===== src/rtl/axi_write_route_ctrl2x2_pkg.sv =====
// axi_write_route_ctrl2x2_pkg: state codes, sizes and arbitration helper shared by the write-route controller
package axi_write_route_ctrl2x2_pkg;
  localparam int NUM_M = 2;
  localparam int NUM_S = 2;
  localparam logic [1:0] ST_IDLE = 2'd0;
  localparam logic [1:0] ST_ADDR = 2'd1;
  localparam logic [1:0] ST_DATA = 2'd2;
  localparam logic [1:0] ST_RESP = 2'd3;
  // A lone requester wins outright; a tie goes to the master that did not win last.
  function automatic logic rr_pick(input logic [NUM_M-1:0] req, input logic last);
    return (&req) ? ~last : req[1];
  endfunction
endpackage


===== src/rtl/axi_write_route_ctrl2x2_if.sv =====
// axi_write_route_ctrl2x2_if: AXI handshake observation inputs and mux control outputs of the write-route controller
interface axi_write_route_ctrl2x2_if #(parameter int ADDR_WIDTH = 32);
  logic                  M0_AWVALID, M1_AWVALID;
  logic [ADDR_WIDTH-1:0] M0_AWADDR, M1_AWADDR;
  logic S0_AWVALID, S0_AWREADY, S0_WVALID, S0_WREADY, S0_WLAST, S0_BVALID, S0_BREADY;
  logic S1_AWVALID, S1_AWREADY, S1_WVALID, S1_WREADY, S1_WLAST, S1_BVALID, S1_BREADY;
  logic M0_write_addr_sel, M0_write_addr_en, M0_write_data_sel, M0_write_data_en;
  logic M1_write_addr_sel, M1_write_addr_en, M1_write_data_sel, M1_write_data_en;
  logic S0_write_resp_sel, S0_write_resp_en, S1_write_resp_sel, S1_write_resp_en;
  modport slave (
    input  M0_AWVALID, M0_AWADDR, M1_AWVALID, M1_AWADDR,
    input  S0_AWVALID, S0_AWREADY, S0_WVALID, S0_WREADY, S0_WLAST, S0_BVALID, S0_BREADY,
    input  S1_AWVALID, S1_AWREADY, S1_WVALID, S1_WREADY, S1_WLAST, S1_BVALID, S1_BREADY,
    output M0_write_addr_sel, M0_write_addr_en, M0_write_data_sel, M0_write_data_en,
    output M1_write_addr_sel, M1_write_addr_en, M1_write_data_sel, M1_write_data_en,
    output S0_write_resp_sel, S0_write_resp_en, S1_write_resp_sel, S1_write_resp_en
  );
  modport master (
    output M0_AWVALID, M0_AWADDR, M1_AWVALID, M1_AWADDR,
    output S0_AWVALID, S0_AWREADY, S0_WVALID, S0_WREADY, S0_WLAST, S0_BVALID, S0_BREADY,
    output S1_AWVALID, S1_AWREADY, S1_WVALID, S1_WREADY, S1_WLAST, S1_BVALID, S1_BREADY,
    input  M0_write_addr_sel, M0_write_addr_en, M0_write_data_sel, M0_write_data_en,
    input  M1_write_addr_sel, M1_write_addr_en, M1_write_data_sel, M1_write_data_en,
    input  S0_write_resp_sel, S0_write_resp_en, S1_write_resp_sel, S1_write_resp_en
  );
endinterface


===== src/rtl/axi_write_route_ctrl2x2_fsm.sv =====
// axi_wr_slave_fsm: per-slave transaction FSM holding one master from AW grant through the B handshake
module axi_wr_slave_fsm
  import axi_write_route_ctrl2x2_pkg::*;
(
  input  logic             clk,
  input  logic             rst_n,
  input  logic [NUM_M-1:0] req_i,
  input  logic             aw_hs_i,
  input  logic             w_last_hs_i,
  input  logic             b_hs_i,
  output logic [1:0]       state_o,
  output logic             mst_o
);
  logic [1:0] state_q, state_d;
  logic       mst_q, mst_d, last_q, last_d;
  always_comb begin
    state_d = state_q;
    mst_d   = mst_q;
    last_d  = last_q;
    case (state_q)
      ST_IDLE: if (|req_i) begin
        state_d = ST_ADDR;
        mst_d   = rr_pick(req_i, last_q);
        last_d  = mst_d;
      end
      ST_ADDR: state_d = aw_hs_i ? ST_DATA : ST_ADDR;
      ST_DATA: state_d = w_last_hs_i ? ST_RESP : ST_DATA;
      default: state_d = b_hs_i ? ST_IDLE : ST_RESP;
    endcase
  end
  // last_q resets to M1 so that M0 wins the first tie
  always_ff @(posedge clk or negedge rst_n) begin
    if (!rst_n) begin
      state_q <= ST_IDLE;
      mst_q   <= 1'b0;
      last_q  <= 1'b1;
    end else begin
      state_q <= state_d;
      mst_q   <= mst_d;
      last_q  <= last_d;
    end
  end
  assign state_o = state_q;
  assign mst_o   = mst_q;
endmodule


===== src/rtl/axi_write_route_ctrl2x2.sv =====
// axi_write_route_ctrl2x2: decodes AW targets, locks busy masters and merges per-slave FSMs into mux controls
module axi_write_route_ctrl2x2
  import axi_write_route_ctrl2x2_pkg::*;
#(
  parameter int ADDR_WIDTH = 32,
  parameter int DEC_BIT    = 31
) (
  input logic                      ACLK,
  input logic                      ARESETn,
  axi_write_route_ctrl2x2_if.slave bus
);
  logic [ADDR_WIDTH-1:0] awaddr_unused [NUM_M];
  logic [NUM_M-1:0] awv, tgt, lock, ae, as, de, ds;
  logic [NUM_S-1:0] aw_hs, w_hs, b_hs, mst, in_addr, in_data, in_resp, busy;
  logic [1:0]       st  [NUM_S];
  logic [NUM_M-1:0] req [NUM_S];
  assign awaddr_unused[0] = bus.M0_AWADDR;
  assign awaddr_unused[1] = bus.M1_AWADDR;
  assign awv   = {bus.M1_AWVALID, bus.M0_AWVALID};
  assign tgt   = {awaddr_unused[1][DEC_BIT], awaddr_unused[0][DEC_BIT]};
  assign aw_hs = {bus.S1_AWVALID & bus.S1_AWREADY, bus.S0_AWVALID & bus.S0_AWREADY};
  assign w_hs  = {bus.S1_WVALID & bus.S1_WREADY & bus.S1_WLAST, bus.S0_WVALID & bus.S0_WREADY & bus.S0_WLAST};
  assign b_hs  = {bus.S1_BVALID & bus.S1_BREADY, bus.S0_BVALID & bus.S0_BREADY};
  for (genvar s = 0; s < NUM_S; s++) begin : g_s
    assign in_addr[s] = st[s] == ST_ADDR;
    assign in_data[s] = st[s] == ST_DATA;
    assign in_resp[s] = st[s] == ST_RESP;
    assign busy[s]    = st[s] != ST_IDLE;
    assign req[s]     = awv & ~lock & (s ? tgt : ~tgt);
    axi_wr_slave_fsm u_fsm (
      .clk        (ACLK),
      .rst_n      (ARESETn),
      .req_i      (req[s]),
      .aw_hs_i    (aw_hs[s]),
      .w_last_hs_i(w_hs[s]),
      .b_hs_i     (b_hs[s]),
      .state_o    (st[s]),
      .mst_o      (mst[s])
    );
  end
  // Each master decodes to one slave, so at most one slave FSM owns it per phase
  for (genvar m = 0; m < NUM_M; m++) begin : g_m
    logic [NUM_S-1:0] own;
    assign own     = {mst[1] == 1'(m), mst[0] == 1'(m)};
    assign lock[m] = |(busy & own);
    assign ae[m]   = |(in_addr & own);
    assign as[m]   = in_addr[1] & own[1];
    assign de[m]   = |(in_data & own);
    assign ds[m]   = in_data[1] & own[1];
  end
  assign bus.M0_write_addr_en  = ae[0];
  assign bus.M0_write_addr_sel = as[0];
  assign bus.M0_write_data_en  = de[0];
  assign bus.M0_write_data_sel = ds[0];
  assign bus.M1_write_addr_en  = ae[1];
  assign bus.M1_write_addr_sel = as[1];
  assign bus.M1_write_data_en  = de[1];
  assign bus.M1_write_data_sel = ds[1];
  assign bus.S0_write_resp_en  = in_resp[0];
  assign bus.S0_write_resp_sel = in_resp[0] & mst[0];
  assign bus.S1_write_resp_en  = in_resp[1];
  assign bus.S1_write_resp_sel = in_resp[1] & mst[1];
endmodule


===== src/flat_wrapper.sv =====
// flat-port wrapper written by rule: the top's interface ports become plain ports
module axi_write_route_ctrl2x2_flat import axi_write_route_ctrl2x2_pkg::*;
#(
  parameter int ADDR_WIDTH = 32,
  parameter int DEC_BIT    = 31
)
  (ACLK, ARESETn, bus_M0_AWVALID, bus_M0_AWADDR, bus_M1_AWVALID, bus_M1_AWADDR, bus_S0_AWVALID, bus_S0_AWREADY, bus_S0_WVALID, bus_S0_WREADY, bus_S0_WLAST, bus_S0_BVALID, bus_S0_BREADY, bus_S1_AWVALID, bus_S1_AWREADY, bus_S1_WVALID, bus_S1_WREADY, bus_S1_WLAST, bus_S1_BVALID, bus_S1_BREADY, bus_M0_write_addr_sel, bus_M0_write_addr_en, bus_M0_write_data_sel, bus_M0_write_data_en, bus_M1_write_addr_sel, bus_M1_write_addr_en, bus_M1_write_data_sel, bus_M1_write_data_en, bus_S0_write_resp_sel, bus_S0_write_resp_en, bus_S1_write_resp_sel, bus_S1_write_resp_en);
  axi_write_route_ctrl2x2_if #(.ADDR_WIDTH(ADDR_WIDTH)) bus_i ();
  input logic ACLK;
  input logic ARESETn;
  input wire logic [$bits(bus_i.M0_AWVALID)-1:0] bus_M0_AWVALID;
  input wire logic [$bits(bus_i.M0_AWADDR)-1:0] bus_M0_AWADDR;
  input wire logic [$bits(bus_i.M1_AWVALID)-1:0] bus_M1_AWVALID;
  input wire logic [$bits(bus_i.M1_AWADDR)-1:0] bus_M1_AWADDR;
  input wire logic [$bits(bus_i.S0_AWVALID)-1:0] bus_S0_AWVALID;
  input wire logic [$bits(bus_i.S0_AWREADY)-1:0] bus_S0_AWREADY;
  input wire logic [$bits(bus_i.S0_WVALID)-1:0] bus_S0_WVALID;
  input wire logic [$bits(bus_i.S0_WREADY)-1:0] bus_S0_WREADY;
  input wire logic [$bits(bus_i.S0_WLAST)-1:0] bus_S0_WLAST;
  input wire logic [$bits(bus_i.S0_BVALID)-1:0] bus_S0_BVALID;
  input wire logic [$bits(bus_i.S0_BREADY)-1:0] bus_S0_BREADY;
  input wire logic [$bits(bus_i.S1_AWVALID)-1:0] bus_S1_AWVALID;
  input wire logic [$bits(bus_i.S1_AWREADY)-1:0] bus_S1_AWREADY;
  input wire logic [$bits(bus_i.S1_WVALID)-1:0] bus_S1_WVALID;
  input wire logic [$bits(bus_i.S1_WREADY)-1:0] bus_S1_WREADY;
  input wire logic [$bits(bus_i.S1_WLAST)-1:0] bus_S1_WLAST;
  input wire logic [$bits(bus_i.S1_BVALID)-1:0] bus_S1_BVALID;
  input wire logic [$bits(bus_i.S1_BREADY)-1:0] bus_S1_BREADY;
  output wire logic [$bits(bus_i.M0_write_addr_sel)-1:0] bus_M0_write_addr_sel;
  output wire logic [$bits(bus_i.M0_write_addr_en)-1:0] bus_M0_write_addr_en;
  output wire logic [$bits(bus_i.M0_write_data_sel)-1:0] bus_M0_write_data_sel;
  output wire logic [$bits(bus_i.M0_write_data_en)-1:0] bus_M0_write_data_en;
  output wire logic [$bits(bus_i.M1_write_addr_sel)-1:0] bus_M1_write_addr_sel;
  output wire logic [$bits(bus_i.M1_write_addr_en)-1:0] bus_M1_write_addr_en;
  output wire logic [$bits(bus_i.M1_write_data_sel)-1:0] bus_M1_write_data_sel;
  output wire logic [$bits(bus_i.M1_write_data_en)-1:0] bus_M1_write_data_en;
  output wire logic [$bits(bus_i.S0_write_resp_sel)-1:0] bus_S0_write_resp_sel;
  output wire logic [$bits(bus_i.S0_write_resp_en)-1:0] bus_S0_write_resp_en;
  output wire logic [$bits(bus_i.S1_write_resp_sel)-1:0] bus_S1_write_resp_sel;
  output wire logic [$bits(bus_i.S1_write_resp_en)-1:0] bus_S1_write_resp_en;
  assign bus_i.M0_AWVALID = bus_M0_AWVALID;
  assign bus_i.M0_AWADDR = bus_M0_AWADDR;
  assign bus_i.M1_AWVALID = bus_M1_AWVALID;
  assign bus_i.M1_AWADDR = bus_M1_AWADDR;
  assign bus_i.S0_AWVALID = bus_S0_AWVALID;
  assign bus_i.S0_AWREADY = bus_S0_AWREADY;
  assign bus_i.S0_WVALID = bus_S0_WVALID;
  assign bus_i.S0_WREADY = bus_S0_WREADY;
  assign bus_i.S0_WLAST = bus_S0_WLAST;
  assign bus_i.S0_BVALID = bus_S0_BVALID;
  assign bus_i.S0_BREADY = bus_S0_BREADY;
  assign bus_i.S1_AWVALID = bus_S1_AWVALID;
  assign bus_i.S1_AWREADY = bus_S1_AWREADY;
  assign bus_i.S1_WVALID = bus_S1_WVALID;
  assign bus_i.S1_WREADY = bus_S1_WREADY;
  assign bus_i.S1_WLAST = bus_S1_WLAST;
  assign bus_i.S1_BVALID = bus_S1_BVALID;
  assign bus_i.S1_BREADY = bus_S1_BREADY;
  assign bus_M0_write_addr_sel = bus_i.M0_write_addr_sel;
  assign bus_M0_write_addr_en = bus_i.M0_write_addr_en;
  assign bus_M0_write_data_sel = bus_i.M0_write_data_sel;
  assign bus_M0_write_data_en = bus_i.M0_write_data_en;
  assign bus_M1_write_addr_sel = bus_i.M1_write_addr_sel;
  assign bus_M1_write_addr_en = bus_i.M1_write_addr_en;
  assign bus_M1_write_data_sel = bus_i.M1_write_data_sel;
  assign bus_M1_write_data_en = bus_i.M1_write_data_en;
  assign bus_S0_write_resp_sel = bus_i.S0_write_resp_sel;
  assign bus_S0_write_resp_en = bus_i.S0_write_resp_en;
  assign bus_S1_write_resp_sel = bus_i.S1_write_resp_sel;
  assign bus_S1_write_resp_en = bus_i.S1_write_resp_en;
  axi_write_route_ctrl2x2 #(.ADDR_WIDTH(ADDR_WIDTH), .DEC_BIT(DEC_BIT)) u_core (.ACLK(ACLK), .ARESETn(ARESETn), .bus(bus_i));
endmodule

===== config.mk =====
export PLATFORM = asap7
export DESIGN_NAME = axi_write_route_ctrl2x2_flat
export DESIGN_NICKNAME = d
export VERILOG_FILES = /design/src/rtl/axi_write_route_ctrl2x2_pkg.sv /design/src/rtl/axi_write_route_ctrl2x2_if.sv /design/src/rtl/axi_write_route_ctrl2x2_fsm.sv /design/src/rtl/axi_write_route_ctrl2x2.sv /design/src/flat_wrapper.sv
export SDC_FILE = /design/constraint.sdc
export NUM_CORES = 1
export LEC_CHECK = 0
export ABC_AREA = 1
export BUFFER_PORTS_ARGS = -buffer_cell BUFx3_ASAP7_75t_R
export CORE_MARGIN = 1
export CORE_UTILIZATION = 40
export CORNER = BC
export DETAILED_ROUTE_END_ITERATION = 6
export GPL_TIMING_DRIVEN = 0
export HOLD_SLACK_MARGIN = 10.0
export PLACE_DENSITY = 0.87
export SETUP_SLACK_MARGIN = 5.0
export SYNTH_ARGS = -nofsm -noshare
export SYNTH_HDL_FRONTEND = slang
export SYNTH_HIERARCHICAL = 1
export SYNTH_MINIMUM_KEEP_SIZE = 0
export SYNTH_SLANG_ARGS = --single-unit

===== constraint.sdc =====
# times in ps, capacitances in fF
create_clock -name ACLK -period 350 [get_ports ACLK]
set_input_delay 0 -clock ACLK [delete_from_list [all_inputs] [get_ports ACLK]]
set_output_delay 0 -clock ACLK [all_outputs]
set_load 1 [all_outputs]

# Yosys cells after proc, flatten, opt, wreduce, memory -nomap -nowiden
# Index checks and enable logic that the tools add are counted.
classes:
  eq_ne: 8
  n_mux: 12
  bitwise: 29
  n_reduce_logical: 16
op_table:
  columns: ["operator", "n"]
  rows:
  - ["$and A2 B2 Y2", 9]
  - ["$reduce_or A2 Y1", 8]
  - ["$and A1 B1 Y1", 14]
  - ["$mux W2", 6]
  - ["$pmux W2 S3", 2]
  - ["$eq A2 B2 Y1 const B", 4]
  - ["$reduce_and A2 Y1", 4]
  - ["$eq A2 B1 Y1 const B", 2]
  - ["$logic_not A2 Y1", 2]
  - ["$mux W1", 4]
  - ["$ne A2 B2 Y1 const B", 2]
  - ["$not A1 Y1", 4]
  - ["$not A2 Y2", 2]
  - ["$reduce_bool A2 Y1", 2]
totals:
  reg_bits: 8
  in_bits: 82
  output_inout_bits: 12
  wordCells: 71

# Depth between registers and ports, before layout
# Gate-level depths: netlist (run 1).
logic_depth:
  depth_word: 9
  ltp_mapped: 8
  depth_no_buf: 7

# Hierarchy
# The synthesis (run 1) kept the hierarchy.
modules_own_cells:
  columns: ["module", "instances", "cells_per_inst", "area_each_um2", "seq_area_each_um2"]
  rows:
  - ["axi_wr_slave_fsm", 2, 27, 3.630, 1.516]
  - ["axi_write_route_ctrl2x2", 1, 42, 4.053, 0.000]

# Worst setup path before layout (run 1)
# No wires, ideal clock.
synth_timing:
  path_type: "register to register"
  start: "reg u_core.g_s[0].u_fsm.state_q[0]"
  end: "reg u_core.g_s[0].u_fsm.mst_q"
  setup_ps: 15.1
  arrival_time_ps: 161.2
  required_time_ps: 334.9
  slack_ps: 173.7
  stages_incl_launch_ff: 9
  n_path_buf: 1
  period_less_slack_ps: 176.3
  path_cell_list: "DFFASRHQNx1 > INVx3 > BUFx6f > NOR2x2 > OAI21x1 > NOR3x1 > NOR2x1 > OAI21x1 > NAND2x1"
synth_rtl:
  columns: ["item", "line", "source"]
  rows:
  - ["start: declaration", "axi_write_route_ctrl2x2_fsm.sv:14", "logic [1:0] state_q, state_d;"]
  - ["start signal: assignment", "axi_write_route_ctrl2x2_fsm.sv:38", "state_q <= state_d;"]
  - ["end signal: assignment", "axi_write_route_ctrl2x2_fsm.sv:39", "mst_q <= mst_d;"]
  - ["end: declaration", "axi_write_route_ctrl2x2_fsm.sv:15", "logic mst_q, mst_d, last_q, last_d;"]

==> results of run 1 <==
-- final cells by class --
type	instances	share of cell area, %
plain buffers	2	1.402
clock buffers	3	1.315
inverters	18	5.521
multi-input cells	66	42.33
flip-flops and latches	8	18.23
well taps	38	6.661
tie cells	8	2.103
repair buffers	45	22.44
-- cell usage after synthesis --
library cell  number  area share, %
AND2x2             8            6.2
AND2x4             2            2.6
AND3x1            10            7.7
AO21x2             2            1.8
AO22x1             4            4.6
AOI21x1            5            5.2
BUFx3              1           0.77
BUFx6f             1            1.3
DFFASRHQNx1        8             27
INVx1             11            4.3
INVx2              5            2.6
INVx3              2            1.3
NAND2x1           11            8.5
NAND2x2            2            2.6
NOR2x1             8            6.2
NOR2x2             1            1.3
NOR3x1             6            8.5
OA21x2             1           0.90
OAI21x1            6            6.2
TIEHIx1            2           0.77
-- cell families (layout without fill, tap and decap cells) --
family | count (synthesis) | count (layout) | synth area share, %
AND/OR/NAND/NOR | 48 | 48 | 43.56
buffers and inverters | 20 | 68 | 10.18
AO/OA/AOI/OAI | 18 | 18 | 18.69
flip-flops | 8 | 8 | 26.80
other | 2 | 8 | 0.7732
-- worst paths after layout --
path,startpoint,endpoint
setup / recovery,u_core/g_s[0].u_fsm/state_o[0],u_core/g_s[0].u_fsm/state_o[0]
setup reg to reg,u_core/g_s[0].u_fsm/state_o[0],u_core/g_s[0].u_fsm/state_o[0]
max in group asynchronous,ARESETn,u_core/g_s[1].u_fsm/last_q
hold reg to reg,u_core/g_s[1].u_fsm/mst_o,u_core/g_s[1].u_fsm/mst_o
min in group asynchronous,ARESETn,u_core/g_s[0].u_fsm/state_o[0]
hold / removal,bus_M0_AWADDR[31],u_core/g_s[0].u_fsm/mst_o
-- where the power goes --
group / switching, uW / internal, uW / leakage [uW]
combinational: 133 / 125 / 0.00815
sequential: 23.4 / 61.1 / 0.000937
clock: 11.2 / 11.5 / 0.000130
total: 167 / 197 / 0.00922
-- layout by cell type, fill, tap and decap left out --
master | netlist | final
BUFx3 | 1 | 32
BUFx2 | 0 | 17
INVx1 | 11 | 11
NAND2x1 | 11 | 11
AND3x1 | 10 | 10
AND2x2 | 8 | 8
NOR2x1 | 8 | 8
DFFASRHQNx1 | 8 | 8
TIEHIx1 | 2 | 8
OAI21x1 | 6 | 6
NOR3x1 | 6 | 6
INVx2 | 5 | 5
AOI21x1 | 5 | 5
AO22x1 | 4 | 4
INVx3 | 2 | 2
NAND2x2 | 2 | 2
AO21x2 | 2 | 2
AND2x4 | 2 | 2
BUFx6f | 1 | 1
NOR2x2 | 1 | 1
OA21x2 | 1 | 1
-- metal layers --
layer	GRT usage [%]	part of all wire, %	routed length (um)
M6	0	0	0
M3	11.53	47	104
M2	10.40	33	74
M7	0	0	0
M4	2.437	13	28
M5	3.322	5.4	12
-- critical path, stage by stage (launching register included) --
cell         delay, ps
DFFASRHQNx1         61
INVx3                9
BUFx6f              16
OAI21x1             10
NAND2x1             13
NOR3x1              18
NOR3x1              16
BUFx2               17
AOI21x1              8
BUFx2               13
-- metrics by stage --
step | power [uW] | area [um2] | hold slack (ps) | setup WS (ps) | std cells
finish | 364.4 | 16.64 | 11.93 | 153.6 | 188
global route | 378.8 | 16.64 | 14.19 | 147.3 | 188
CTS | 366.6 | 16.64 | 11.01 | 155.6 | 188
detailed placement | 332.0 | 15.40 | 1.260 | 165.7 | 171
global placement | 327.3 | 15.40 | 0.8595 | 168.4 | 171
floorplan | 271.2 | 11.58 | -25.79 | 173.7 | 102
-- state kept, by name, summed over array words and instances, names as in the netlist --
| name | flops |
|---|---|
| u_core/g_s.u_fsm/last_q | 2 |
| u_core/g_s.u_fsm/state_o | 4 |
| u_core/g_s.u_fsm/mst_o | 2 |
-- what timing repair did --
action	in CTS	in global routing
setup endpoints to repair	0	0
setup buffers	0	0
endpoints found under the hold margin	12	0
hold buffers	14	0
resized for setup	0	0
==> reports/metrics.csv, run 1 <==
stage,metric,value,unit
run_status,status,completed,
clock_network,worst skew pair latency,28,ps
clock_network,CTS tree,done,
cells_and_area,FILL cells,148,
timing,final worst path period share,56.11,%
cells_and_area,share of cells above drive strength 1,48.67,%
pwr,Peak VDD IR,8452,uV
global_routing,global-route wire length before repair,378,um
placed_design,GP Congestion,0.4963,
critical_path,CP required,366,ps
drt,DR iter-0 viols,1,
placed_design,post-DP HPWL,185,um
yosys,"Seq/Total Area, Yosys",26.80,%
drt,Avg WL per Cell,1.176,um
clock_network,Sink Count,8,
clock_network,CTS Root Cell,BUFx2,
global_routing,Overall Global Routing Usage,5.637,%
yosys,Post-Syn Area per Cell,0.1179,um2
critical_path,R2R cell count,9,
drt,Via density,5.112,
pwr,leakage,0.009217,uW
die,DIE AREA,53.55,um2
die,Site Rows,19,
cells_and_area,Layout area overhead,47.04,%
timing,setup TNS,0,ps
cells_and_area,Reg area,3.033,um2
cells_and_area,nets,234,
yosys,synthesized area,11.31,um2
critical_path,flop-to-flop setup slack,154,ps
clock_network,clk buf depth,2,
critical_path,crit path launch type,register,
critical_path,Setup CP Type,register to register,
timing,Max Clk Rate,5.092,GHz
critical_path,Worst Path Max Fanout,6,
clock_network,H-tree Lvls,1,
timing,Slew @ Worst Pin,53.18,ps
drt,Final ANT Viol Nets,0,
clock_network,clock-pin slew on the worst setup and hold paths,12,ps
cells_and_area,footprint of the multi-input gates,7.042,um2
timing,clk_skew,1.781,ps
global_routing,largest net degree at the start of global routing,9,
timing,Tmin final,196.4,ps
timing,RSZ-0062 raised after global routing,false,
timing,Finish-stage setup viols,0,
flow_run,max cap viols,0,
hold_path,Cells on Worst Hold Path,5,
critical_path,crit end category,register,
die,Die X-Extent,7.318,um
hold_path,min-delay worst type,input port to register,
drt,WL final,221,um
yosys,synth warn,35,
cells_and_area,Antenna Cells,0,
timing,max-slew violations,0,
die,Die H,7.318,um
timing,Max-slew headroom,83.38,%
die,Core Area,27.15,um2
critical_path,Worst Path Arrival,212,ps
cells_and_area,post-layout util,61.28,%
die,Ports,94,
die,initial core utilization,41.68,%
global_routing,vias in the first global route,984,
global_routing,GRT overflow,0,
clock_network,CTS Buf Count,3,
timing,Fin. Hold Viols,0,
placed_design,buffers added on ports,31,
drt,DR DRC count,0,
yosys,Seq cells post-synth,8,
pwr,PD cells,21900,mW/mm2
drt,Vias,961,
drt,First-pass DRT Iterations,2,
yosys,Synth cell types,20,
yosys,Post-Syn Instances,96,
(Power assumes the default switching activity.)
==> run 2, diff against run 1 <==
- CORE_UTILIZATION: 40 -> 37
- PLACE_DENSITY: 0.87 -> 0.82
- clock period: 350 -> 205 ps (I/O delays scaled with it)
==> run 2 against run 1 <==
Die area is 5.8% higher. Clock skew fell by 0.52 ps. Maximum frequency rose by 1.5%. Clock-buffer cell count stayed put. Hold slack improved by 2.0 ps. Global-route usage fell by 0.19 points. First-iteration DRC count grew to 16 times the previous value. Routed wire length up 2.7%. Non-clock buffer count grew 4. Combinational power increased by 84%.
==> reports/metrics.csv, run 2 (synthesis results as in run 1) <==
stage,metric,value,unit,change
flow_run,max cap viols,0,,unchanged
clock_network,H-tree Lvls,1,,unchanged
drt,Via density,4.938,,-3.4%
placed_design,post-DP HPWL,189.7,um,+2.5%
drt,Avg WL per Cell,1.170,um,-0.46%
critical_path,CP required,219,ps,-147 ps
cells_and_area,share of cells above drive strength 1,50.00,%,+1.3 points
clock_network,CTS Root Cell,BUFx2,,
timing,worst hold slack,13.89,ps,+1.965 ps
critical_path,Setup CP Type,register to register,,
global_routing,vias in the first global route,1010,,+2.6%
pwr,PD cells,37950,mW/mm2,+73%
die,Die H,7.529,um,+2.9%
cells_and_area,Antenna Cells,0,,unchanged
clock_network,CTS tree,done,,
drt,Final ANT Viol Nets,0,,unchanged
global_routing,largest net degree at the start of global routing,9,,unchanged
critical_path,Worst Path Max Fanout,8,,+2
cells_and_area,footprint of the multi-input gates,7.042,um2,unchanged
timing,RSZ-0062 raised after global routing,false,,
pwr,Tot Pwr,646.8,uW,+77%
hold_path,hold endpoint,u_core/g_s[1].u_fsm/state_o[1],,
global_routing,GRT overflow,0,,unchanged
timing,Fin. Hold Viols,0,,unchanged
die,Site Rows,20,,+1
critical_path,Worst Path Arrival,207,ps,-5 ps
hold_path,Cells on Worst Hold Path,5,,unchanged
cells_and_area,Layout area overhead,50.65,%,
die,initial core utilization,38.42,%,-3.3 points
critical_path,slowest cell on the critical path,DFFASRHQNx1,,
timing,Max-slew headroom,85.97,%,+2.6 points
drt,WL final,227,um,+2.7%
clock_network,clock-pin slew on the worst setup and hold paths,11,ps,about the same
critical_path,worst r2r dst,u_core/g_s[0].u_fsm/state_o[0],,
clock_network,CTS Buf Count,3,,unchanged
pwr,leakage,0.009493,uW,+3.0%
hold_path,Hold Startpoint,bus_S1_BVALID,,
hold_path,min-delay worst type,input port to register,,
timing,clk_skew,1.266,ps,-0.5151 ps
timing,Tmin final,193.5,ps,-2.851 ps
clock_network,Sink Count,8,,unchanged
critical_path,flop-to-flop setup slack,11,ps,-142 ps
timing,max-slew violations,0,,unchanged
cells_and_area,FILL cells,167,,+13%
critical_path,crit path launch type,register,,
cells_and_area,nets,238,,+1.7%
cells_and_area,Reg area,3.033,um2,unchanged
die,Die X-Extent,7.529,um,+2.9%
cells_and_area,max reg flops,4,,unchanged
die,Ports,94,,unchanged
critical_path,RR Startpoint,u_core/g_s[1].u_fsm/state_o[1],,
cells_and_area,"commonest non-fill, non-tap cell in the layout",BUFx3,,
global_routing,global-route wire length before repair,408,um,+7.9%
cells_and_area,"commonest non-fill, non-tap cells in the layout","BUFx3 (36), BUFx2 (17), INVx1 (11), NAND2x1 (11), AND3x1 (10)",,
critical_path,largest stage delay on the critical path,57,ps,-4 ps
drt,DR DRC count,0,,unchanged
timing,Max Clk Rate,5.167,GHz,+1.5%
timing,Finish-stage setup viols,0,,unchanged
critical_path,"Critical Path, Cell by Cell",INVx2 > INVx2 > AOI21x1 > NOR3x1 > NOR3x1 > BUFx2 > AOI21x1 > BUFx2,,
drt,Vias,958,,-0.31%
die,Core Area,29.45,um2,+8.5%
clock_network,worst skew pair latency,27,ps,about the same
global_routing,Overall Global Routing Usage,5.449,%,-0.19 points
critical_path,R2R cell count,8,,-1
timing,Slew @ Worst Pin,44.89,ps,-8.291 ps
die,DIE AREA,56.69,um2,+5.8%
drt,DR iter-0 viols,16,,+15
pwr,Peak VDD IR,15720,uV,+86%
run_status,status,completed,,
timing,setup TNS,0,ps,unchanged
placed_design,buffers added on ports,31,,unchanged
drt,First-pass DRT Iterations,4,,+2
placed_design,GP Congestion,0.4859,,-2.1%
clock_network,clk buf depth,2,,unchanged
timing,final worst path period share,94.41,%,+38 points
critical_path,crit end category,register,,
-- run 2: cell count changes in the layout (fill, tap and decap cells not counted) --
cell | previous run | this run
BUFx3 | 32 | 36
-- run 2: final cells by class --
cell class                      count  area share, %
Tie cell                            8          2.053
Tap cell                           40          6.843
Clock buffer                        3          1.283
Inverter                           18          5.389
Buffer                              2          1.369
Sequential cell                     8          17.79
Timing Repair Buffer               49          23.95
Multi-Input combinational cell     66          41.32
-- run 2: worst max path at each step --
stage / slack (ps) / cells past startpoint / end / start
6_report: 11 / 8 / u_core/g_s[0].u_fsm/state_o[0] / u_core/g_s[1].u_fsm/state_o[1]
5_1_grt: 5 / 8 / u_core/g_s[0].u_fsm/state_o[0] / u_core/g_s[1].u_fsm/state_o[1]
4_1_cts: 10 / 9 / u_core/g_s[0].u_fsm/state_o[0] / u_core/g_s[0].u_fsm/state_o[0]
3_5_place_dp: 19 / 8 / u_core/g_s[1].u_fsm/mst_o / u_core/g_s[0].u_fsm/state_o[0]
3_3_place_gp: 23 / 8 / u_core/g_s[0].u_fsm/mst_o / u_core/g_s[0].u_fsm/state_o[0]
2_1_floorplan: 29 / 8 / u_core/g_s[0].u_fsm/mst_o / u_core/g_s[0].u_fsm/state_o[0]
-- run 2: metrics by stage --
stage                     std cells  worst slack (ps)  instance area, um2  util [%]
after floorplan                 102             28.74               11.58         -
final                           194             11.46               17.04     57.87
after global placement          173             22.75               15.45     52.48
after detailed placement        173             19.13               15.45     52.48
after CTS                       190             9.859               16.69     56.68
after global routing            194             5.471               17.04     57.87
-- run 2: critical path, delay by kind of cell (launching register included) --
kind / cells / cell delay (ps)
AO/OA/AOI/OAI: 2 / 21
flip-flops: 1 / 57
buffers and inverters: 4 / 65
AND/OR/NAND/NOR: 2 / 34
-- run 2: layer usage --
| layer | part of all wire (%) | global-route usage [%] | wire, um |
|---|---|---|---|
| M3 | 50 | 10.87 | 113 |
| M4 | 6.2 | 1.797 | 14 |
| M2 | 38 | 11.30 | 87 |
| M6 | 0 | 0 | 0 |
| M7 | 0 | 0 | 0 |
| M5 | 5.3 | 2.790 | 12 |
-- run 2: what timing repair did --
item | in CTS | in global routing
endpoints found under the hold margin | 12 | 0
resized for setup | 0 | 0
setup buffers | 0 | 4
hold buffers | 14 | 0
endpoints found under the setup margin | 0 | 1
-- run 2: where the power goes --
part / switching [uW] / total [uW] / internal [uW]
combinational: 244 / 474 / 231
clock: 18.4 / 37.9 / 19.5
sequential: 30.3 / 135 / 104
total: 292 / 647 / 355
==> run 3, diff against run 2 <==
- CORE_MARGIN: 1 -> not set
- CORE_UTILIZATION: 37 -> 36
- SYNTH_HIERARCHICAL: 1 -> not set
- SYNTH_MINIMUM_KEEP_SIZE: 0 -> not set
==> run 3 against run 2 <==
Via count fell by 3.8%. Hold slack got worse by 3.1 ps. Maximum frequency rose by 14%. Critical path depth fell by 2. Cell area fell by 6.2%. First-iteration DRC count fell by 44%. Sequential share of layout area rose by 1.2 points. Critical endpoint is now u_core.g_s[1].u_fsm.last_q.
==> reports/metrics.csv, run 3 <==
stage,metric,value,unit,change
clock_network,PostCTS Resize Cnt,0,,unchanged
global_routing,largest net degree at the start of global routing,9,,unchanged
clock_network,CTS Root Cell,BUFx2,,
timing,max-slew violations,0,,unchanged
clock_network,clock-pin slew on the worst setup and hold paths,11,ps,about the same
placed_design,post-DP HPWL,184,um,-3.0%
placed_design,GP Congestion,0.4859,,unchanged
yosys,Post-Syn Area per Cell,0.1186,um2,+0.64%
yosys,synth cell count leaders,"INVx1 (14), AND3x1 (10), NOR2x1 (9)",,
pwr,PD cells,38740,mW/mm2,+2.1%
yosys,Synth area leaders,"DFFASRHQNx1 (29%), AND3x1 (8.3%), NOR2x1 (7.5%)",,
clock_network,Sink Count,8,,unchanged
critical_path,CP required,218,ps,about the same
clock_network,H-tree Lvls,1,,unchanged
pwr,Peak VDD IR,17960,uV,+14%
yosys,Post-Syn Instances,89,,-7.3%
cells_and_area,"commonest non-fill, non-tap cells in the layout","BUFx3 (31), BUFx2 (18), INVx1 (14), AND3x1 (10), NOR2x1 (9)",,
global_routing,GR Layer Usage M2,9.284,%,-2.0 points
drt,First-pass DRT Iterations,2,,-2
clock_network,CTS Buf Count,3,,unchanged
die,Die H,7.414,um,-1.5%
timing,setup TNS,0,ps,unchanged
global_routing,Top Usage Layer GRT,M3,,
drt,WL final,222,um,-2.2%
yosys,Synth top area share,28.73,%,+1.9 points
global_routing,GRT overflow,0,,unchanged
run_status,status,completed,,
timing,clk_skew,1.267,ps,+0.001590 ps
critical_path,R2R cell count,6,,-2
cells_and_area,"commonest non-fill, non-tap cell in the layout",BUFx3,,
yosys,Main synth FF type,DFFASRHQNx1,,
critical_path,Setup CP Type,register to register,,
die,Core Area,27.43,um2,-6.9%
flow_run,max cap viols,0,,unchanged
drt,DR iter-0 viols,9,,-7
yosys,"Seq/Total Area, Yosys",28.73,%,+1.9 points
clock_network,worst skew pair latency,27,ps,about the same
yosys,largest area contributor in the netlist,DFFASRHQNx1,,
die,Die X-Extent,7.414,um,-1.5%
timing,Tmin final,170.4,ps,-23.14 ps
pwr,Tot Pwr,619.6,uW,-4.2%
hold_path,Cells on Worst Hold Path,5,,unchanged
drt,Routed M2 length,79,um,-9.2%
yosys,Synth cell types,19,,-5.0%
cells_and_area,nets,229,,-3.8%
critical_path,Worst Path Arrival,184,ps,-23 ps
critical_path,crit end category,register,,
timing,RSZ-0062 raised after global routing,false,,
clock_network,clk buf depth,2,,unchanged
timing,Max Clk Rate,5.869,GHz,+14%
drt,Avg WL per Cell,1.213,um,+3.7%
yosys,synthesized area,10.56,um2,-6.7%
placed_design,buffers added on ports,31,,unchanged
yosys,asr flop ratio synth,100.0,%,unchanged
yosys,Seq cells post-synth,8,,unchanged
drt,M3 WL,113,um,unchanged
pwr,leakage,0.008730,uW,-8.0%
global_routing,global-route wire length before repair,393,um,-3.7%
timing,Max-slew headroom,86.67,%,+0.70 points
timing,Slew @ Worst Pin,42.65,ps,-2.238 ps
yosys,synth warn,1,,-97%
critical_path,crit path launch type,register,,
drt,DR DRC count,0,,unchanged
global_routing,GR Util M4,3.143,%,+1.3 points
clock_network,Post-CTS Hold Buffers,15,,+1
global_routing,vias in the first global route,979,,-3.1%
timing,Fin. Hold Viols,0,,unchanged
clock_network,Post-CTS Setup Bufs,0,,unchanged
drt,Vias,922,,-3.8%
die,Site Rows,19,,-5.0%
cells_and_area,Antenna Cells,0,,unchanged
global_routing,M3 global-route usage,11.77,%,+0.90 points
drt,M4 wire len,19,um,+36%
timing,final worst path period share,83.12,%,-11 points
drt,Final ANT Viol Nets,0,,unchanged
die,initial core utilization,38.49,%,+0.075 points
yosys,most frequent cell after synthesis,INVx1,,
cells_and_area,Layout area overhead,51.52,%,
global_routing,Overall Global Routing Usage,5.307,%,-0.14 points
drt,Via density,5.038,,+2.0%
die,Ports,94,,unchanged
die,DIE AREA,54.97,um2,-3.0%
cells_and_area,max reg flops,4,,unchanged
timing,Finish-stage setup viols,0,,unchanged
cells_and_area,share of cells above drive strength 1,46.21,%,-3.8 points
hold_path,min-delay worst type,input port to register,,
clock_network,CTS tree,done,,
critical_path,Worst Path Max Fanout,5,,-3
-- run 3: layout make-up --
class	instances	area, um2
Buffer	4	0.5249
Fill cell	148	11.43
Tie cell	8	0.3499
Multi-Input combinational cell	57	6.022
Inverter	19	0.9331
Clock buffer	3	0.2187
Timing Repair Buffer	46	3.805
Tap cell	38	1.108
Sequential cell	8	3.033
-- run 3: final timing paths --
kind	to	start	slack (ps)
max	u_core.g_s[1].u_fsm.last_q	u_core.g_s[0].u_fsm.state_o[0]	35
min	u_core.g_s[0].u_fsm.mst_o	bus_M1_AWADDR[31]	11
max reg2reg	u_core.g_s[1].u_fsm.last_q	u_core.g_s[0].u_fsm.state_o[0]	35
min reg2reg	u_core.g_s[1].u_fsm.last_q	u_core.g_s[1].u_fsm.last_q	39
max in group asynchronous	u_core.g_s[0].u_fsm.last_q	ARESETn	166
min in group asynchronous	u_core.g_s[1].u_fsm.mst_o	ARESETn	15
-- run 3: stage by stage --
step           worst slack (ps)  std cells  area (um2)  hold slack (ps)  util, %
3_3_place_gp              39.99        165       14.68           0.6523    53.54
5_1_grt                   28.63        183       15.99            11.13    58.32
6_report                  34.60        183       15.99            10.81    58.32
4_1_cts                   34.64        183       15.99            10.06    58.32
3_5_place_dp              38.81        165       14.68            1.031    53.54
2_1_floorplan             46.22         96       10.86           -25.79        -
-- run 3: routing by layer --
metal	up-vias	share of wire [%]
M1	389	-
M2	479	36
M3	41	51
M4	13	8.6
M5	0	4.1
M6	0	0
M7	-	0
-- run 3: worst max-delay path, cell delays in order (launching register included) --
cell         delay (ps)
DFFASRHQNx1          56
NAND2x2              24
AOI21x1              15
NAND3x1              23
AOI21x1              11
BUFx2                17
OAI21x1               9
-- run 3: power by group --
part,total [uW],switching (uW),internal [uW]
combinational,447,233,214
sequential,134,27.4,107
clock,38.6,19.1,19.6
total,620,280,340
-- run 3: cell families after synthesis --
group,synth area share (%)
DFF,28.73
AOI/OAI and AO/OA,20.86
buffers and inverters,13.81
and+or+nand+nor,36.19
other,0.4144
